File: src/rtl/window_3_3_gen.sv
// window_3_3_gen: streaming 3x3 sliding-window generator feeding the 3x3 MAC stage.
// Accepts one raster-ordered pixel per valid cycle, keeps two line buffers and
// emits a packed 9-element window one cycle after each qualifying pixel.
//
// Ports:
//   CLK        - clock, rising edge
//   RSTN       - asynchronous active-low reset
//   SOF        - start of frame; with PIX_VALID that pixel is (0,0), alone it clears position
//   PIX_VALID  - PIX_DATA accepted this cycle
//   PIX_DATA   - pixel, row-major raster order
//   WIN_VALID  - Feature holds a new window this cycle
//   Feature    - window, element x = 3*wr + wc at [DATA_WIDTH*x +: DATA_WIDTH]
//                (wr 0 = oldest line, wc 0 = leftmost column)
//   FRAME_DONE - pulse alongside the final window of a frame
//
// Build option: define WIN_STRIDE2_EN for stride-2 window emission (even row and
// column only). Buffering, shifting and latency are the same in both modes.
module window_3_3_gen #(
  parameter int unsigned DATA_WIDTH = 8,
  parameter int unsigned IMG_WIDTH  = 28,
  parameter int unsigned IMG_HEIGHT = 28
) (
  input  logic                      CLK,
  input  logic                      RSTN,
  input  logic                      SOF,
  input  logic                      PIX_VALID,
  input  logic [DATA_WIDTH-1:0]     PIX_DATA,
  output logic                      WIN_VALID,
  output logic [DATA_WIDTH*9-1:0]   Feature,
  output logic                      FRAME_DONE
);

  localparam int unsigned COL_W = $clog2(IMG_WIDTH);
  localparam int unsigned ROW_W = $clog2(IMG_HEIGHT);
  localparam int unsigned WIN_W = DATA_WIDTH * 9;

`ifdef WIN_STRIDE2_EN
  // Last emitted window sits on the largest even row/column.
  localparam int unsigned LAST_ROW = ((IMG_HEIGHT - 1) / 2) * 2;
  localparam int unsigned LAST_COL = ((IMG_WIDTH - 1) / 2) * 2;
`else
  localparam int unsigned LAST_ROW = IMG_HEIGHT - 1;
  localparam int unsigned LAST_COL = IMG_WIDTH - 1;
`endif

  logic [COL_W-1:0]      col_q, col_d, cur_col;
  logic [ROW_W-1:0]      row_q, row_d, cur_row;
  logic [WIN_W-1:0]      win_q, win_d;
  logic                  win_valid_d;
  logic                  frame_done_d;
  logic                  stride_ok;
  logic [DATA_WIDTH-1:0] lb0 [IMG_WIDTH];
  logic [DATA_WIDTH-1:0] lb1 [IMG_WIDTH];
  logic [DATA_WIDTH-1:0] new_col [3];

  // Position of the pixel presented this cycle; SOF forces (0,0).
  always_comb begin
    cur_col = SOF ? '0 : col_q;
    cur_row = SOF ? '0 : row_q;
  end

  // New window column: oldest line on top, incoming pixel at the bottom.
  always_comb begin
    new_col[0] = lb1[cur_col];
    new_col[1] = lb0[cur_col];
    new_col[2] = PIX_DATA;
  end

`ifdef WIN_STRIDE2_EN
  assign stride_ok = ~cur_row[0] & ~cur_col[0];
`else
  assign stride_ok = 1'b1;
`endif

  // Next-state: position counters, window shift, output strobes.
  always_comb begin
    col_d        = cur_col;
    row_d        = cur_row;
    win_d        = win_q;
    win_valid_d  = 1'b0;
    frame_done_d = 1'b0;
    if (PIX_VALID) begin
      if (cur_col == COL_W'(IMG_WIDTH - 1)) begin
        col_d = '0;
        row_d = (cur_row == ROW_W'(IMG_HEIGHT - 1)) ? '0 : cur_row + ROW_W'(1);
      end else begin
        col_d = cur_col + COL_W'(1);
      end
      for (int wr = 0; wr < 3; wr++) begin
        win_d[DATA_WIDTH*(3*wr)   +: DATA_WIDTH] = win_q[DATA_WIDTH*(3*wr+1) +: DATA_WIDTH];
        win_d[DATA_WIDTH*(3*wr+1) +: DATA_WIDTH] = win_q[DATA_WIDTH*(3*wr+2) +: DATA_WIDTH];
        win_d[DATA_WIDTH*(3*wr+2) +: DATA_WIDTH] = new_col[wr];
      end
      win_valid_d  = (cur_row >= ROW_W'(2)) && (cur_col >= COL_W'(2)) && stride_ok;
      frame_done_d = win_valid_d && (cur_row == ROW_W'(LAST_ROW)) &&
                     (cur_col == COL_W'(LAST_COL));
    end
  end

  // State and output registers.
  always_ff @(posedge CLK or negedge RSTN) begin
    if (!RSTN) begin
      col_q      <= '0;
      row_q      <= '0;
      win_q      <= '0;
      WIN_VALID  <= 1'b0;
      FRAME_DONE <= 1'b0;
    end else begin
      col_q      <= col_d;
      row_q      <= row_d;
      win_q      <= win_d;
      WIN_VALID  <= win_valid_d;
      FRAME_DONE <= frame_done_d;
    end
  end

  // Line buffers carry no reset; rows 0/1 of each frame refill them before use.
  always_ff @(posedge CLK) begin
    if (PIX_VALID) begin
      lb1[cur_col] <= lb0[cur_col];
      lb0[cur_col] <= PIX_DATA;
    end
  end

  assign Feature = win_q;

endmodule

File: config.mk
export PLATFORM = asap7
export DESIGN_NAME = window_3_3_gen
export DESIGN_NICKNAME = d
export VERILOG_FILES = /design/src/rtl/window_3_3_gen.sv
export SDC_FILE = /design/constraint.sdc
export NUM_CORES = 1
export LEC_CHECK = 0
export BUFFER_PORTS_ARGS = -buffer_cell BUFx4_ASAP7_75t_R
export CELL_PAD_IN_SITES_DETAIL_PLACEMENT = 1
export CELL_PAD_IN_SITES_GLOBAL_PLACEMENT = 1
export CORE_UTILIZATION = 50
export CORNER = TC
export CTS_CLUSTER_SIZE = 24
export DETAILED_ROUTE_END_ITERATION = 10
export GPL_TIMING_DRIVEN = 0
export PLACE_DENSITY_LB_ADDON = 0.1
export RECOVER_POWER = 50
export SYNTH_ARGS = -nofsm -noshare
export SYNTH_HDL_FRONTEND = slang
export SYNTH_SLANG_ARGS = --single-unit
File: constraint.sdc
# times in ps, capacitances in fF
create_clock -name CLK -period 354 [get_ports CLK]
set_input_delay 35.4 -clock CLK [delete_from_list [all_inputs] [get_ports CLK]]
set_output_delay 35.4 -clock CLK [all_outputs]
set_load 5 [all_outputs]
* Word level (Yosys, flattened, before mapping)
Memory sizes are Yosys's and may differ from the RTL's. A register that Yosys moved wholly into a read port is not among the register bits.
Index checks and enable logic that the tools add are counted.
** Storage, ports and cells
- Register bits :: 84
- RAM bits :: 448
- Bits of input ports :: 12
- Memories kept :: 2
** Memories
- lb0 :: depth 28, bits a word 8, rd ports 1, clocked after Yosys merged registers in 0, wr ports 1, RTL line 52 : logic [DATA_WIDTH-1:0] lb0 [IMG_WIDTH];
- lb1 :: depth 28, bits a word 8, rd ports 1, clocked after Yosys merged registers in 1, wr ports 1, RTL line 53 : logic [DATA_WIDTH-1:0] lb1 [IMG_WIDTH];
** Operators by class
- $add $sub $neg :: 2
- $lt $le $gt $ge :: 2
- Equality and inequality tests :: 2
- Mux-type cells :: 11
- Reductions and logical operators :: 4
** Operators with widths (number)
- 2-to-1 mux 5 bit :: 7
- adder 5 x 1 -> 5 bit, second input constant :: 2
- equality test 5 bit, second input constant :: 2
- greater-or-equal comparator 5 x 2 -> 1 bit, second input constant :: 2
- 2-to-1 mux 1 bit :: 4
- logical AND 1 bit :: 3
- logical NOT 1 bit :: 1

* Logic depth before layout (Yosys ltp)
Gate-level depths: netlist (run 1).
- Depth after elaboration :: 6
- Depth in mapped cells :: 10

* Least setup slack after synthesis (run 1)
No wires, ideal clock.
- Kind :: register to register
- Start :: register col_q[0]
- End :: register row_q[4]
- Setup time :: 26.3 ps
- Arrival :: 293.9 ps
- Slack :: 33.9 ps
- Stages on the path, launching flop included :: 10
- Path through :: DFFASRHQNx1 > BUFx6f > NOR2x2 > AND3x1 > BUFx3 > NAND2x2 > OR3x1 > BUFx3 > OR4x1 > AOI21x1
** On the way
- Longest elaborated chain between the ends :: 4
** Ends and longest elaborated chain
- from (decl) :: RTL line 46 : logic [COL_W-1:0] col_q, col_d, cur_col;
- from (signal assigned) :: RTL line 109 : col_q <= col_d;
- 2-to-1 mux 5 bit :: RTL line 58 : cur_col = SOF ? '0 : col_q;
- equality test 5 bit :: RTL line 83 : if (cur_col == COL_W'(IMG_WIDTH - 1)) begin
- 2-to-1 mux 5 bit :: RTL line 83
- 2-to-1 mux 5 bit :: RTL line 82 : if (PIX_VALID) begin
- named net row_d[4] :: RTL line 47 : logic [ROW_W-1:0] row_q, row_d, cur_row;
- to (signal assigned) :: RTL line 110 : row_q <= row_d;
- to (decl) :: RTL line 47
The timed path passes the listed nets, and every way through them passes these cells.
A chain may end at the register's enable or synchronous reset.

* Worst setup path in the final report (run 1)
- Start :: register col_q[0]
- End :: memory lb1[5][3]
** On the way
- Longest elaborated chain between the ends :: 2
** Ends and longest elaborated chain (RTL line)
- 2-to-1 mux 5 bit * :: 58
- memory read (28 x 8 bit)
- to (decl) :: 53
Every way passes the cells marked *; elsewhere a longest branch is shown, timed or not.

==> results of run 1 <==
## worst reg2reg max path: cells and delay by family, from the launching register on
kind | cells | stage delay, ps
AND/OR/NAND/NOR | 1 | 24
flip-flops | 1 | 77
AO/OA/AOI/OAI | 5 | 165
buffers and inverters | 3 | 98
## what timing repair did
action | CTS | global route
setup buffers | 23 | 13
gates cloned | 9 | 14
endpoints found under the hold margin | 230 | 0
endpoints found under the setup margin | 272 | 357
pin swaps | 19 | 38
hold buffers | 23 | 0
## power groups by stage
stage,sequential [uW],combinational [uW],clock (uW)
5_1_grt,2200,1330,1440
4_1_cts,2190,1240,1390
3_5_place_dp,2250,1150,0
2_1_floorplan,2220,878,0
6_report,2190,1290,1390
3_3_place_gp,2240,1130,0
## synth_stat cells, types with 21 or more instances
master       count
DFFHQNx1       448
AO21x1         400
NAND2x1        286
OA21x2         277
NOR2x1         276
BUFx2          172
INVx1          168
OR3x1           98
DFFASRHQNx1     84
OA211x2         84
BUFx3           61
OAI21x1         47
AND2x2          43
AO221x1         42
AOI21x1         29
AND3x1          25
OA22x2          21
## registers in the layout, summed over array words and instances, names as in the netlist
register / flops
FRAME_DONE: 1
Feature: 72
WIN_VALID: 1
col_q: 5
lb0: 224
lb1: 224
row_q: 5
## kinds of logic after synthesis
kind of cell / share of synthesized area
compound gates: 0.276
xor+xnor: 0.000895
buf+inv: 0.0760
flops: 0.454
other cells: 0.000122
simple gates: 0.194
## how the worst min path moves through the flow
stage / cells after the start / endpoint
2_1_floorplan: 0 / FRAME_DONE$_DFF_PN0_
3_3_place_gp: 2 / lb0[11][0]$_DFFE_PP_
3_5_place_dp: 2 / lb0[5][6]$_DFFE_PP_
4_1_cts: 3 / lb0[2][2]$_DFFE_PP_
5_1_grt: 3 / lb0[25][2]$_DFFE_PP_
6_report: 4 / lb0[14][2]$_DFFE_PP_
## final cells by class
cell class              instances  area share
multi-input cells            1724       0.419
flip-flops and latches        532       0.402
plain buffers                 244      0.0586
repair buffers                156      0.0409
clock buffers                  40      0.0286
inverters                     170      0.0186
well taps                     246      0.0178
tie cells                      84     0.00910
clock inverters                14     0.00466
## per-layer routing
| metal | share of wire | routed length, microns | vias up | track usage |
|---|---|---|---|---|
| M1 | - | - | 9453 | - |
| M2 | 0.38 | 4120 | 15449 | 0.367 |
| M3 | 0.50 | 5430 | 1807 | 0.323 |
| M4 | 0.11 | 1190 | 168 | 0.0311 |
| M5 | 0.017 | 191 | 0 | 0.0194 |
| M6 | 0 | 0 | 0 | 0 |
| M7 | 0 | 0 | - | 0 |
## stage by stage
stage          hold WS [ps]  setup slack, ps   util  total power, uW  std cells
5_1_grt               0.584            -24.4  0.571             4960       3210
3_5_place_dp           65.0            -65.0  0.533             3390       3077
6_report               3.95            -27.1  0.571             4870       3210
4_1_cts               0.191            -17.3  0.564             4820       3186
3_3_place_gp           64.7            -66.1  0.533             3380       3077
2_1_floorplan          14.2             33.9      -             3100       2755
==> run summary, run 1 <==
The detailed router placed 26877 vias in this run. For this design, the slowest cell found on the critical path is DFFASRHQNx1. After detailed routing, the average wire length per cell comes to 3.41 microns.

The floorplan core area is 707 sq um. The multi-input logic area came out at 169 sq um. On the critical path the largest part of the delay comes from compound AO/OA/AOI/OAI gates. The worst setup path is of the reg -> reg kind. The first global-routing pass estimated 15400 microns of wire. By instance count, the cell type seen most on the critical path is BUFx6f.

The power per unit of standard cell area came out at 12100 nW/um^2. The maximum root-to-sink buffer count came out at 3. Row generation in the floorplan step produced 98 rows. The initial standard-cell utilization of the core is 0.507.

Setup repair after global routing could not meet its margin everywhere. The synthesized instance count is 2672. The worst pin sits at a relative slew slack of -0.192. The post-detailed-route DRC marker count is 0. The final critical path time including I/O delays and setup came out at 381 ps. The sort of element at the start of the critical path is a flip-flop.

The synthesized area came out at 358 sq um. Of the post-synthesis cell area, the dominant cell type holds 0.365. The post-synthesis average cell area is 0.134 sq um. The leakage power figure is 0.378 uW.

The flow ran to the end, but the final reports show violations. The library cells used most frequently in the layout, excluding fill and tap cells, are DFFHQNx1 (448), AO21x1 (400), NAND2x1 (281), NOR2x1 (277), OA21x2 (277). After synthesis, the cell types taking the most area are DFFHQNx1 (36%), AO21x1 (9.8%), DFFASRHQNx1 (8.9%), OA21x2 (7.9%), NAND2x1 (7.0%). The insertion delay to the later sink of the worst-skew pair is 106 ps. The fraction of registers with async set/reset came out at 0.158. The share of total power dissipated in combinational logic is 0.265. The net count of the finished layout is 2954.

At the worst endpoint, the required time is 439 ps. Yosys printed 2 warnings. The total overflow reported by the global router came out at 0. The number of pins with negative max-slew slack in the final report is 85. The internal cell power came out at 3390 uW. The register-to-register path setup slack is -27 ps. The worst hold path begins at PIX_DATA[2]. Across the routed clock network, the largest skew measured is 12.4 ps. The worst setup margin came out at -27.1 ps. Traced cell by cell, the critical path runs through BUFx6f -> AO21x2 -> BUFx6f -> AO32x1 -> NOR3x1 -> AO21x1 -> OAI22x1 -> BUFx6f -> OA21x2. The clock network fraction of total power came out at 0.286. The worst hold-check path type is in -> reg. The count of H-tree levels built during CTS is 1. The largest net degree at the start of global routing is 85.

The maximum frequency from static timing analysis came out at 2620 MHz. IR analysis of the VDD net gives a maximum drop of 0.00565 V. The count of max-cap constraint violations came out at 0. The height of the chip is 28.8 microns. The first routing iteration left 584 violations. The instance area after placement is 377 sq um. Among all flip-flop cells after synthesis, the most frequent one is DFFHQNx1. The horizontal die dimension came out at 28.8 microns.

The worst setup path is captured at a flip-flop. Pin placement for this block handled 86 I/O pins. The die outline area is 828 sq um.

The number of distinct library cell variants in the gate-level netlist after synthesis is 41. The final weighted congestion in routability-driven placement came out at 0.637. Summed over all layers, the routed wires come to 10900 microns. The area growth from synthesis to layout is 12.7%. The critical path crosses 9 cells after its start point. The worst stage delay on the critical path is 77 ps.

The detailed placer's ending HPWL came out at 7800 microns. The share of total power dissipated in sequential elements is 0.449. The register cell area after layout came out at 162 sq um. Summed over all failing endpoints, the final setup total negative slack is -2766 ps.

Buffers inserted during clock tree synthesis total 30. TritonCTS built the clock tree. CTS placed an instance of BUFx8 at the clock tree root. The path depth of the worst reg2reg path is 9.

The switching portion of total power came out at 0.304. The fraction of final layout cells sized beyond drive strength 1 came out at 0.316. The ratio of routed vias to standard cells is 8.37. During placement, the flow inserted port buffers numbering 76. The most critical setup path has its startpoint at col_q[0]$_DFF_PN0_. The total inserted antenna cells is 0. The post-route standard cell area excluding fillers came out at 404 sq um. The number of global-route vias before repair is 24067.

The total iterations of the first detailed-routing run is 5. The number of inserted filler cells in the final layout came out at 4849. In this run the critical register-to-register path is launched from col_q[0]$_DFF_PN0_. Setup violations remaining at the end of the flow were counted as 237. For this design the total switching power over the nets is 1480 uW. The final reports fail on max-slew violations, negative setup slack. At the pin with the least slew margin, the transition time is 382 ps. In the global route stage, overall resource usage came out at 0.153. The clock transition at the registers of the reported paths came out at 19 ps. Together, buffers and inverters on the worst path number 3. In this run the worst setup path terminates at lb1[5][3]$_DFFE_PP_.

The number of routed nets with antenna violations is 0. The ratio of final minimum period to clock period is 1.08. The final hold violation count came out at 0. The clock sink count came out at 532. The worst register-to-register path ends at lb1[5][3]$_DFFE_PP_. Of all cell types, the one taking the most synthesized area is DFFHQNx1. The flip-flop and latch count after synthesis came out at 532. The sequential element share of the synthesized area is 0.454.

The critical path arrival is 466 ps. Leaving out fill and tap cells, the most frequent cell in the layout is DFFHQNx1. In this run the worst path has a maximum fanout of 10.
Power figures use the tool's default switching activity.
==> run 2: changes to the inputs <==
- RECOVER_POWER: 50 -> not set
==> run 2 against run 1 <==
- the run ends with negative setup slack unresolved
- sequential power about the same
- clock-buffer cell count unchanged
- via count about the same
- global-route usage stayed put
- total power is essentially flat
- design area hardly changed
- flip-flop and latch count unchanged
- die area unchanged
- clock power about the same
- first-iteration DRC count decreased by 6.0%
- worst setup slack got worse by 2.5 ps
==> run summary, run 2 (same netlist as run 1, synthesis figures left out) <==
The total vias in the final route was 26884 (was 26877). The total inserted antenna cells was 0 (unchanged). The final routed wirelength across all metal layers came out at 10900 microns (about the same). The number of pins with negative max-slew slack in the final report came out at 0 (was 85). The fraction of final layout cells sized beyond drive strength 1 is 0.316 (unchanged). Most frequent cells in the layout: DFFHQNx1 (448), AO21x1 (400), NAND2x1 (281), NOR2x1 (277), OA21x2 (277) (unchanged).

The detailed placer's ending HPWL is 7800 microns (unchanged). The first-pass GRT wire length is 15400 microns (unchanged). The commonest non-fill, non-tap cell in the layout is DFFHQNx1 (unchanged). The leakage power figure came out at 0.378 uW (about the same).

The routed wirelength normalized by instance count came out at 3.41 microns (about the same). The insertion delay to the later sink of the worst-skew pair came to 105 ps (was 106 ps). The overall fraction of global-route tracks in use is 0.153 (unchanged). The data required time at the worst endpoint came out at 445 ps (was 439 ps). The total iterations of the first detailed-routing run came out at 4 (was 5). The internal cell power is 3390 uW (about the same).

The horizontal die dimension is 28.8 microns (unchanged). The number of inserted filler cells in the final layout came out at 4847 (was 4849). The number of global-route vias before repair was 24067 (unchanged). Cell breakdown of the critical path: BUFx6f -> BUFx12f -> BUFx12f -> NAND2x1 -> OA211x2 -> OR3x1 -> OA211x2 -> OR3x1 -> OA211x2 (was BUFx6f -> AO21x2 -> BUFx6f -> AO32x1 -> NOR3x1 -> AO21x1 -> OAI22x1 -> BUFx6f -> OA21x2). The maximum root-to-sink buffer count came out at 3 (unchanged). The power per unit of standard cell area is 12100 nW/um^2 (about the same). The cell with the most instances on the worst path is OA211x2 (was BUFx6f). The die outline area is 828 sq um (unchanged). The total clock buffers created by CTS came out at 30 (unchanged). The CTS root buffer is BUFx8 (unchanged). The final weighted congestion in routability-driven placement is 0.637 (unchanged). The largest net degree at the start of global routing came out at 85 (unchanged). The M3 layer wire length in the routed design is 5420 microns (was 5430 microns). The number of routed nets with antenna violations came out at 0 (unchanged). The category of the critical setup timing path is reg -> reg (unchanged). The sort of element at the start of the critical path is a flip-flop (unchanged). The count of max-cap constraint violations is 0 (unchanged).

The height of the chip came out at 28.8 microns (unchanged). Setup repair after global routing missed its margin: yes (unchanged). The final critical path time including I/O delays and setup came out at 384 ps (was 381 ps). The clock transition at the registers of the reported paths is 19 ps (about the same). The type of destination of the critical path is a flip-flop (unchanged).

The post-detailed-route DRC marker count came out at 0 (unchanged). The ratio of final minimum period to clock period came out at 1.08 (about the same). The switching portion of total power came out at 0.304 (about the same).

The initial standard-cell utilization of the core is 0.507 (unchanged). The ratio of routed vias to standard cells came out at 8.38 (was 8.37). The slowest cell on the critical path is DFFASRHQNx1 (unchanged).

The M4 routed wirelength is 1220 microns (was 1190 microns). Outcome: finished, violations left (unchanged). The tightest slew margin relative to the limit came out at 0.408 (was -0.192).

The post-layout total power is 4870 uW (about the same). The cell class contributing the biggest share of worst-path delay is compound AO/OA/AOI/OAI gates (unchanged). The final clock skew is 11.7 ps (was 12.4 ps). The number of nets in the layout is 2954 (unchanged). The sum of negative setup slack was -2778 ps (was -2766 ps). The count of H-tree levels built during CTS is 1 (unchanged). The total instance count after detailed placement came out at 3077 (unchanged).

The clock tree from TritonCTS is done (unchanged). The number of cells in the finished layout apart from fillers is 3210 (unchanged). The cell row count came to 98 (unchanged). The top-level I/O count is 86 (unchanged). Violated checks: negative setup slack (was max-slew violations, negative setup slack).

The clock network fraction of total power came out at 0.286 (about the same). The instance area after placement is 377 sq um (unchanged). The sequential fraction of design power is 0.449 (about the same). The maximum frequency from static timing analysis is 2610 MHz (was 2620 MHz).

The final hold violation count came out at 0 (unchanged). The switching power came out at 1480 uW (about the same). The floorplan core area is 707 sq um (unchanged). The actual slew at the worst max-slew pin came to 189 ps (was 382 ps).

The total overflow reported by the global router came out at 0 (unchanged). The number of design-rule violations left by the first detailed-router iteration is 549 (was 584). The number of endpoints failing setup at the final stage is 239 (was 237).

The portion of total power attributed to combinational logic is 0.265 (about the same). The worst hold-check path type was in -> async (was in -> reg). The worst setup margin came out at -29.6 ps (was -27.1 ps). The layout-stage area growth over the synthesis result came out at 12.7% (about the same). The pre-CTS setup slack came out at -65.0 ps (unchanged). The post-route standard cell area excluding fillers is 404 sq um (about the same). The detailed-routing wirelength on M2 is 4090 microns (was 4120 microns).

The maximum vdd drop is 0.00566 V (was 0.00565 V). The worst stage delay on the critical path is 77 ps (about the same). The quantity of I/O buffers inserted on ports is 76 (unchanged). The clock sink count came out at 532 (unchanged).

The critical path arrival came out at 474 ps (was 466 ps). The maximum fanout count along the critical path was 8 (was 10). The number of buffers and inverters on the critical path came out at 3 (unchanged).
-- run 2: timing repair --
action / 4_1_cts / 5_1_grt
endpoints found under the setup margin: 272 / 357
hold buffers: 23 / 0
setup buffers: 23 / 13
cloned: 9 / 14
endpoints found under the hold margin: 230 / 0
pin swaps: 19 / 38
-- run 2: stage by stage --
stage / utilization / hold slack, ps
final: 0.571 / 0.788
after global routing: 0.571 / 0.584
after CTS: 0.564 / 0.191
after detailed placement: 0.533 / 65.0
after global placement: 0.533 / 64.7
after floorplan: - / 14.2
-- run 2: area by class of cell --
type | count | area, sq um | share of cell area
inverter | 170 | 7.49 | 0.0186
timing repair buffer | 156 | 16.6 | 0.0412
tap | 246 | 7.17 | 0.0178
tie | 84 | 3.67 | 0.00910
buffer | 244 | 23.7 | 0.0586
clock buffer | 40 | 11.5 | 0.0286
multi-input combinational | 1724 | 169 | 0.419
clock inverter | 14 | 1.88 | 0.00466
sequential | 532 | 162 | 0.402
-- run 2: final timing paths --
path | start | to | slack [ps] | depth (start not counted)
min reg2reg | Feature[17]$_DFFE_PN0P_ | Feature[9]$_DFFE_PN0P_ | 58 | 2
max in group asynchronous | RSTN | Feature[23]$_DFFE_PN0P_ | 278 | 5
max reg2reg | col_q[0]$_DFF_PN0_ | Feature[17]$_DFFE_PN0P_ | -30 | 9
max | col_q[0]$_DFF_PN0_ | Feature[17]$_DFFE_PN0P_ | -30 | 9
min | RSTN | Feature[52]$_DFFE_PN0P_ | 0.8 | 5
min in group CLK | PIX_DATA[2] | lb0[14][2]$_DFFE_PP_ | 4 | 4
-- run 2: tightest hold or removal path: stages --
cell   delay [ps]
BUFx2          13
BUFx2          16
BUFx2          16
BUFx4          22
BUFx8          37
-- run 2: power by group through the flow --
stage,registers (uW),logic [uW],clock network (uW)
2_1_floorplan,2220,878,0
3_3_place_gp,2240,1130,0
3_5_place_dp,2250,1150,0
4_1_cts,2190,1240,1390
5_1_grt,2200,1330,1440
6_report,2190,1290,1390
-- run 2: metal layers --
| metal | track usage | part of all wire |
|---|---|---|
| M2 | 0.367 | 0.37 |
| M3 | 0.323 | 0.50 |
| M4 | 0.0311 | 0.11 |
| M5 | 0.0194 | 0.018 |
| M6 | 0 | 0.00027 |
| M7 | 0 | 0 |
